$ cat src/rtl/mem_port_pkg.sv
// Shared types and helpers for the memory-port arbiter.
// Defaults, the read-return tag and the round-robin pick.
package mem_port_pkg;

  localparam int DEF_DATA_W = 32;
  localparam int DEF_ADDR_W = 14;
  localparam int DEF_RD_LAT = 1;
  localparam int MAX_REQ    = 8;
  localparam int IDX_W      = 3;

  typedef struct packed {
    logic             valid;
    logic [IDX_W-1:0] idx;
  } rd_tag_t;

  // First active request at or above ptr, wrapping at n.
  function automatic logic [MAX_REQ-1:0] rr_pick(
    input logic [MAX_REQ-1:0] req,
    input logic [IDX_W-1:0]   ptr,
    input int unsigned        n
  );
    logic [MAX_REQ-1:0] g;
    logic [IDX_W-1:0]   j;
    g = '0;
    for (int unsigned i = 0; i < MAX_REQ; i++) begin
      j = IDX_W'((32'(ptr) + i) % n);
      if (i < n && g == '0 && req[j])
        g[j] = 1'b1;
    end
    return g;
  endfunction

endpackage

$ cat src/rtl/mem_port_arbiter_rr_arbiter.sv
// Round-robin arbiter with a rotating priority pointer.
// Pointer moves just past the last winner.
module rr_arbiter
  import mem_port_pkg::*;
#(
  parameter int N = 3
) (
  input  logic             clk,
  input  logic             rst_n,
  input  logic [N-1:0]     req,
  output logic [N-1:0]     gnt,
  output logic [IDX_W-1:0] idx
);

  localparam int PTR_W = $clog2(N);

  logic [PTR_W-1:0]   ptr;
  logic [PTR_W-1:0]   ptr_nxt;
  logic [MAX_REQ-1:0] pick;

  assign pick = rr_pick(MAX_REQ'(req), IDX_W'(ptr), N);
  assign gnt  = N'(pick);

  always_comb begin
    idx     = '0;
    ptr_nxt = ptr;
    for (int i = 0; i < N; i++) begin
      if (gnt[i]) begin
        idx     = IDX_W'(i);
        ptr_nxt = (i == N - 1) ? '0 : PTR_W'(i + 1);
      end
    end
  end

  always_ff @(posedge clk or negedge rst_n) begin
    if (!rst_n)
      ptr <= '0;
    else
      ptr <= ptr_nxt;
  end

endmodule

$ cat src/rtl/mem_port_arbiter.sv
// N-to-1 round-robin arbiter in front of one block-RAM port.
// Read data is steered back to its issuer by a tag pipeline.
module mem_port_arbiter
  import mem_port_pkg::*;
#(
  parameter int N_REQ  = 3,
  parameter int DATA_W = DEF_DATA_W,
  parameter int ADDR_W = DEF_ADDR_W,
  parameter int RD_LAT = DEF_RD_LAT,
  localparam int BE_W  = DATA_W / 8
) (
  input  logic                     clk,
  input  logic                     rst_n,
  input  logic [N_REQ-1:0]         req,
  input  logic [N_REQ*ADDR_W-1:0]  req_addr,
  input  logic [N_REQ*BE_W-1:0]    req_we,
  input  logic [N_REQ*DATA_W-1:0]  req_wdata,
  output logic [N_REQ-1:0]         gnt,
  output logic [N_REQ-1:0]         rvalid,
  output logic [DATA_W-1:0]        rdata,
  output logic                     mem_en,
  output logic [ADDR_W-1:0]        mem_addr,
  output logic [BE_W-1:0]          mem_we,
  output logic [DATA_W-1:0]        mem_data_i,
  input  logic [DATA_W-1:0]        mem_data_o
);

  logic [IDX_W-1:0]  gidx;
  logic              accept;
  logic [ADDR_W-1:0] sel_addr;
  logic [BE_W-1:0]   sel_we;
  logic [DATA_W-1:0] sel_wd;
  rd_tag_t           tag_in;
  rd_tag_t [RD_LAT:0] pipe;
  logic [N_REQ-1:0]  rv_nxt;

  rr_arbiter #(
    .N(N_REQ)
  ) u_arb (
    .clk   (clk),
    .rst_n (rst_n),
    .req   (req),
    .gnt   (gnt),
    .idx   (gidx)
  );

  assign accept = |gnt;

  always_comb begin
    sel_addr = '0;
    sel_we   = '0;
    sel_wd   = '0;
    for (int i = 0; i < N_REQ; i++) begin
      if (gnt[i]) begin
        sel_addr = req_addr[i*ADDR_W +: ADDR_W];
        sel_we   = req_we[i*BE_W +: BE_W];
        sel_wd   = req_wdata[i*DATA_W +: DATA_W];
      end
    end
  end

  always_ff @(posedge clk or negedge rst_n) begin
    if (!rst_n) begin
      mem_en     <= 1'b0;
      mem_we     <= '0;
      mem_addr   <= '0;
      mem_data_i <= '0;
    end else begin
      mem_en <= accept;
      mem_we <= accept ? sel_we : '0;
      if (accept) begin
        mem_addr   <= sel_addr;
        mem_data_i <= sel_wd;
      end
    end
  end

  // Tag reaches the last stage in the cycle mem_data_o is valid.
  assign tag_in.valid = accept && (sel_we == '0);
  assign tag_in.idx   = gidx;

  always_ff @(posedge clk or negedge rst_n) begin
    if (!rst_n)
      pipe <= '0;
    else
      pipe <= {pipe[RD_LAT-1:0], tag_in};
  end

  always_comb begin
    rv_nxt = '0;
    for (int i = 0; i < N_REQ; i++)
      rv_nxt[i] = pipe[RD_LAT].valid &&
                  (pipe[RD_LAT].idx == IDX_W'(i));
  end

  always_ff @(posedge clk or negedge rst_n) begin
    if (!rst_n) begin
      rvalid <= '0;
      rdata  <= '0;
    end else begin
      rvalid <= rv_nxt;
      if (pipe[RD_LAT].valid)
        rdata <= mem_data_o;
    end
  end

endmodule
$ cat config.mk
export PLATFORM = asap7
export DESIGN_NAME = mem_port_arbiter
export DESIGN_NICKNAME = d
export VERILOG_FILES = /design/src/rtl/mem_port_pkg.sv /design/src/rtl/mem_port_arbiter_rr_arbiter.sv /design/src/rtl/mem_port_arbiter.sv
export SDC_FILE = /design/constraint.sdc
export NUM_CORES = 1
export LEC_CHECK = 0
export BUFFER_PORTS_ARGS = -buffer_cell BUFx2_ASAP7_75t_R
export CAP_MARGIN = 20
export CORE_UTILIZATION = 25
export CORNER = BC
export CTS_CLUSTER_DIAMETER = 20
export DETAILED_ROUTE_END_ITERATION = 7
export HOLD_SLACK_MARGIN = 15.0
export REMOVE_ABC_BUFFERS = 1
export SLEW_MARGIN = 20
export SYNTH_ARGS = -nofsm -noshare
export SYNTH_HDL_FRONTEND = slang
export SYNTH_SLANG_ARGS = --single-unit
$ cat constraint.sdc
# times in ps, capacitances in fF
create_clock -name clk -period 259 [get_ports clk]
set_input_delay 51.8 -clock clk [delete_from_list [all_inputs] [get_ports clk]]
set_output_delay 51.8 -clock clk [all_outputs]
set_load 0.5 [all_outputs]
==> metrics.json, run 1 <==
{
  "ys.warnings.count": 1,
  "ir_worst_vdd_mv": 8.030,
  "synth_area_per_cell_um2": 0.1483,
  "area_growth_pct": 46.92,
  "synth_most_common_cell": "INVx1_ASAP7_75t_R",
  "drc": 0,
  "synthDominantCellAreaShare": 0.5222,
  "gp_congestion": 0.5396,
  "detail_route.first_pass.iterations": 4,
  "core_region_area_um2": 266.8,
  "postRouteAntennaNets": 0,
  "cts.sink_count": 94,
  "grt_first_pass_wirelength_mm": 3.096,
  "ys_seq_area_frac": 0.5222,
  "postSynthCellCount": 460,
  "post_synth_arst_share": 1.000,
  "report.final.hold_viol_count": 0,
  "dp_hpwl_mm": 1.520,
  "rsz_0062_raised_after_global_routing": "false",
  "drc_violation_total_after_the_first_tritonroute_iteration": 104,
  "netlist_top_cells_area": "DFFASRHQNx1_ASAP7_75t_R (52%), AO222x2_ASAP7_75t_R (12%), OA21x2_ASAP7_75t_R (6.9%)",
  "worstSetupPathType": "reg -> out",
  "worst_r2r_startpoint": "u_arb.ptr[0]$_DFFE_PN0P_",
  "start_util": 0.2557,
  "reg2reg_to": "mem_we[0]$_DFF_PN0_",
  "finish.utilization": 0.3757,
  "cts.root.buffer_cell": "BUFx4_ASAP7_75t_R",
  "ys_top_cells_by_count": "INVx1_ASAP7_75t_R (100), DFFASRHQNx1_ASAP7_75t_R (94), AO222x2_ASAP7_75t_R (46), OA21x2_ASAP7_75t_R (46), OR2x2_ASAP7_75t_R (45)",
  "layout-drive-gt1-share": 0.6048,
  "worst_r2r_path_depth": 8,
  "cts_bufs_inserted": 9,
  "endpoint_kind": "output port",
  "final_design_area_no_fill_um2": 100.3,
  "crit_path_max_incr_delay_ps": 57,
  "timing.final.crit_period_ps": 251.4,
  "globalRoute.totalOverflow": 0,
  "route.vias.total": 5967,
  "cts-root-to-sink-buffers": 2,
  "maxCapViolations": 0,
  "routed_wl_mm": 2.049,
  "die_area_um2": 343.0,
  "routed_via_density": 6.039,
  "synth.cell_area_um2": 68.23,
  "synth-main-ff-cell": "DFFASRHQNx1_ASAP7_75t_R",
  "clock_latency_ps": 50,
  "rrSetupSlack_ps": 22,
  "grt_util_all_layers": 0.07161,
  "routed-wl-m3_um": 786,
  "slew-limit-headroom": 0.3425,
  "number_of_global_route_vias_before_repair": 5788,
  "cp_num_buf_inv": 2,
  "setup_violations": 0,
  "nets": 1050,
  "timing.critical_path.required_ps": 207,
  "synth.lib_cells_used.distinct": 22,
  "htree_levels": 3,
  "route.detailed.wl_per_inst_um": 2.074,
  "crit_slowest_cell": "DFFASRHQNx1_ASAP7_75t_R",
  "ys_seq_elements": 94,
  "layoutNonFillerInstCount": 988,
  "cts_tree": "built",
  "max_fo_critical_path": 10,
  "netlist.top_cell.by_area": "DFFASRHQNx1_ASAP7_75t_R",
  "wirelength_m2_um": 785,
  "antenna_cells": 0,
  "outcome": "complete, no violations",
  "max_freq_ghz": 3.977,
  "worstSetupStartpointType": "flop",
  "slew_viol_final": 0,
  "post_dp_cell_area_um2": 94.76,
  "cellLeakagePower_nw": 47.55,
  "die_x_um": 18.52,
  "crit_family": "simple AND/OR/NAND/NOR gates",
  "route.m4.wl_um": 333,
  "number_of_port_buffers": 275,
  "final.fill_count": 1297,
  "worst_hold_slack_across_all_endpoints_ps": 14.25,
  "fp-row-count": 60,
  "hold_path.class": "in -> async",
  "worstSetupStartpoint": "u_arb.ptr[0]$_DFFE_PN0P_",
  "skew_ps": 3.538,
  "grt_start_max_net_pins": 95,
  "layout_worst_path_cycle_share": 0.9707,
  "path_clk_slew_ps": 23,
  "die_h_um": 18.52,
  "power.density_mw_per_mm2": 18360,
  "worst_pin_slew_ps": 210.4,
  "post-place-cells": 928,
  "timing.critical_path.arrival_ps": 200,
  "num_io_pins": 276,
  "cell_by_cell_listing_of_the_critical_path": "INVx2 -> OR3x1 -> AND3x4 -> BUFx2"
}
## metal layers
metal	GRT usage	vias to the layer above	share of wire
M4	0.04546	131	0.16
M1	-	2258	-
M5	0.03192	0	0.070
M7	0	-	0
M6	0	0	0
M3	0.1175	475	0.38
M2	0.1639	3103	0.38
## logic make-up after synthesis
group                  synth area share
DFF                              0.5222
AOI/OAI and AO/OA                0.2489
buffers and inverters            0.1011
and+or+nand+nor                  0.1271
other                         0.0006410
## final cells by class
type,count,area [um^2],area share
multi-input cells,232,25.86,0.2580
inverters,101,4.432,0.04421
well taps,120,3.499,0.03490
tie cells,94,4.112,0.04101
clock inverters,7,1.094,0.01091
flip-flops and latches,94,35.63,0.3554
clock buffers,9,0.9185,0.009162
repair buffers,331,24.70,0.2464
## how the worst max path moves through the flow
stage	end	cells past startpoint
final	gnt[0]	4
after global routing	gnt[1]	4
after CTS	gnt[0]	4
after detailed placement	mem_data_i[5]$_DFFE_PN0P_	7
after global placement	mem_data_i[5]$_DFFE_PN0P_	7
after floorplan	pipe[3]$_DFF_PN0_	5
## placed cells by master (no fill, tap or decap), types with 4 or more instances in the layout
master / instances
AOI221x1_ASAP7_75t_R: 4
AND2x2_ASAP7_75t_R: 38
AO21x1_ASAP7_75t_R: 35
OR2x2_ASAP7_75t_R: 45
AND3x1_ASAP7_75t_R: 4
TIEHIx1_ASAP7_75t_R: 94
DFFASRHQNx1_ASAP7_75t_R: 94
BUFx2_ASAP7_75t_R: 312
INVx1_ASAP7_75t_R: 100
BUFx4_ASAP7_75t_R: 9
OA21x2_ASAP7_75t_R: 46
AO222x2_ASAP7_75t_R: 46
BUFx6f_ASAP7_75t_R: 5
BUFx3_ASAP7_75t_R: 14
## flip-flops by register name, summed over array words and instances (netlist names)
signal,count
mem_addr,14
mem_data_i,32
mem_en,1
mem_we,4
pipe,6
rdata,32
rvalid,3
u_arb.ptr,2
## report_power, final
| part | switching, mW | internal (mW) |
|---|---|---|
| Combinational | 0.323 | 0.472 |
| Clock | 0.214 | 0.105 |
| Sequential | 0.0447 | 0.681 |
| Total | 0.582 | 1.26 |
## what timing repair did
| action | CTS | global route |
|---|---|---|
| endpoints found under the hold margin | 36 | 0 |
| setup endpoints to repair | 2 | 3 |
| hold buffers | 38 | 0 |
| cloned | 0 | 1 |
| setup buffers | 1 | 4 |
| pin swaps | 2 | 2 |
| resized for setup | 1 | 2 |
## worst register-to-register path: cells and delay by family, from the launching register on
kind,cells,stage delay [ps]
buf+inv,5,80
compound gates,2,65
flops,1,57
simple gates,1,24
## per-stage QoR
step           setup TNS, ps  setup slack (ps)  power [mW]
2_1_floorplan          -2307            -58.14       1.212
3_3_place_gp               0             25.91       1.514
3_5_place_dp               0             22.71       1.519
4_1_cts                    0             1.176       1.851
5_1_grt                    0          0.004136       1.918
6_report                   0             7.582       1.841
No activity file was read; power rests on OpenSTA's default activity.
==> inputs of run 2 (changes only) <==
--- a/config.mk
+++ b/config.mk
@@ -12,6 +12,7 @@
 export CTS_CLUSTER_DIAMETER = 20
 export DETAILED_ROUTE_END_ITERATION = 7
 export HOLD_SLACK_MARGIN = 15.0
+export PLACE_DENSITY_LB_ADDON = 0.12
 export REMOVE_ABC_BUFFERS = 1
 export SLEW_MARGIN = 20
 export SYNTH_ARGS = -nofsm -noshare
==> run 2 against run 1 <==
Against the previous run: fmax increased by 1.3%; cell count increased by 0.51%; clock power increased by 8.8%; critical path depth unchanged; register-to-register slack improved by 13 ps; critical path type unchanged; critical endpoint unchanged; highest routed layer unchanged.
==> metrics.json, run 2 (synthesis results as in run 1) <==
{
  "power.density_mw_per_mm2": 18640,
  "number_of_port_buffers": 275,
  "layout_worst_path_cycle_share": 0.9583,
  "grt.m3_usage": 0.1249,
  "cts_tree": "built",
  "finish.utilization": 0.3767,
  "die_x_um": 18.52,
  "routed_wl_mm": 2.094,
  "drc_violation_total_after_the_first_tritonroute_iteration": 48,
  "die_h_um": 18.52,
  "crit_slowest_cell": "DFFASRHQNx1_ASAP7_75t_R",
  "layout.cells.most_common": "BUFx2_ASAP7_75t_R",
  "slew_viol_final": 0,
  "timing.final.crit_period_ps": 248.2,
  "layout-drive-gt1-share": 0.6082,
  "crit_family": "flip-flops",
  "cts_bufs_inserted": 9,
  "grt_use_m2": 0.1527,
  "gp_congestion": 0.5474,
  "cts.root.buffer_cell": "BUFx4_ASAP7_75t_R",
  "cts-root-to-sink-buffers": 2,
  "setup_violations": 0,
  "core_region_area_um2": 266.8,
  "timing.critical_path.arrival_ps": 196,
  "report.final.hold_viol_count": 0,
  "nets": 1055,
  "grt_util_all_layers": 0.07221,
  "maxCapViolations": 0,
  "cts.sink_count": 94,
  "route.vias.total": 6020,
  "biggestRegsByFlops": "mem_data_i x32, rdata x32, mem_addr x14",
  "hold_path.class": "in -> reg",
  "number_of_global_route_vias_before_repair": 6082,
  "detail_route.first_pass.iterations": 3,
  "clock_latency_ps": 50,
  "dp_hpwl_mm": 1.577,
  "start_util": 0.2557,
  "slew-limit-headroom": 0.6954,
  "cp_num_buf_inv": 2,
  "drc": 0,
  "worst_hold_slack_across_all_endpoints_ps": 19.11,
  "cell_by_cell_listing_of_the_critical_path": "INVx2 -> OR3x1 -> AND3x4 -> BUFx2",
  "grt_use_m4": 0.05297,
  "die_area_um2": 343.0,
  "highest_count_cells_in_the_layout_ignoring_fill_and_taps": "BUFx2_ASAP7_75t_R (318), INVx1_ASAP7_75t_R (99), DFFASRHQNx1_ASAP7_75t_R (94), TIEHIx1_ASAP7_75t_R (94)",
  "timing.critical_path.required_ps": 207,
  "worst_r2r_path_depth": 6,
  "skew_ps": 4.135,
  "routed_via_density": 6.062,
  "ir_worst_vdd_mv": 6.611,
  "fp-row-count": 60,
  "globalRoute.totalOverflow": 0,
  "path_clk_slew_ps": 22,
  "outcome": "complete, no violations",
  "rsz_0062_raised_after_global_routing": "false",
  "antenna_cells": 0,
  "postRouteAntennaNets": 0,
  "max_fo_critical_path": 11,
  "worstSetupPathDepth": 4,
  "globalRoute.busiestLayer": "M2",
  "area_growth_pct": 47.29,
  "route.detailed.wl_per_inst_um": 2.109,
  "max_freq_ghz": 4.029,
  "worst_pin_slew_ps": 97.47,
  "crit_path_max_incr_delay_ps": 56,
  "endpoint_kind": "output port",
  "worstSetupPathType": "reg -> out",
  "cellLeakagePower_nw": 48.05,
  "htree_levels": 3,
  "worstSetupStartpointType": "flop",
  "grt_first_pass_wirelength_mm": 3.143,
  "num_io_pins": 276,
  "final.fill_count": 1371,
  "grt_start_max_net_pins": 56,
  "hold_path_depth": 3
}
[run 2: area by class of cell]
class | count | area [um^2] | area share
Clock buffer | 13 | 1.531 | 0.01523
Clock inverter | 3 | 0.2916 | 0.002901
Inverter | 101 | 4.447 | 0.04425
Multi-Input combinational cell | 231 | 25.76 | 0.2563
Sequential cell | 94 | 35.63 | 0.3546
Tap cell | 120 | 3.499 | 0.03482
Tie cell | 94 | 4.112 | 0.04091
Timing Repair Buffer | 337 | 25.22 | 0.2510
[run 2: power breakdown]
part | internal (mW) | switching (mW)
Combinational | 0.475 | 0.324
Sequential | 0.681 | 0.0459
Clock | 0.154 | 0.193
[run 2: final timing paths]
kind | slack, ps | start | to
min in group asynchronous | 22 | rst_n | rdata[20]$_DFFE_PN0P_
max reg2reg | 35 | u_arb.ptr[0]$_DFFE_PN0P_ | mem_data_i[2]$_DFFE_PN0P_
min | 19 | req_we[7] | mem_we[3]$_DFF_PN0_
min reg2reg | 31 | pipe[3]$_DFF_PN0_ | pipe[7]$_DFF_PN0_
max | 11 | u_arb.ptr[0]$_DFFE_PN0P_ | gnt[0]
max in group asynchronous | 198 | rst_n | mem_addr[7]$_DFFE_PN0P_
[run 2: through the flow]
step | power [mW] | setup slack (ps) | instances | area (um^2) | setup TNS [ps]
after floorplan | 1.212 | -58.14 | 520 | 69.84 | -2307
after global placement | 1.520 | 26.27 | 930 | 95.05 | 0
after detailed placement | 1.527 | 19.35 | 930 | 95.05 | 0
after CTS | 1.887 | 0.3943 | 987 | 99.96 | 0
after global routing | 1.947 | 2.352 | 993 | 100.5 | 0
final | 1.873 | 10.79 | 993 | 100.5 | 0
[run 2: what timing repair did]
action,4_1_cts,5_1_grt
hold endpoints to repair,43,0
setup buffers,0,6
gates resized for setup,1,1
setup endpoints to repair,1,2
pin swaps,0,1
hold buffers,41,0
[run 2: tightest hold or removal path, cell delays in order]
cell                 delay, ps
BUFx2_ASAP7_75t_R           11
NAND2x1_ASAP7_75t_R         11
NAND3x1_ASAP7_75t_R          8
[run 2: layer usage]
layer  up-vias  wire length (um)
M7           -                 0
M6           0                 0
M5           0               121
M4         115               343
M3         438               866
M2        3201               763
M1        2266                 -
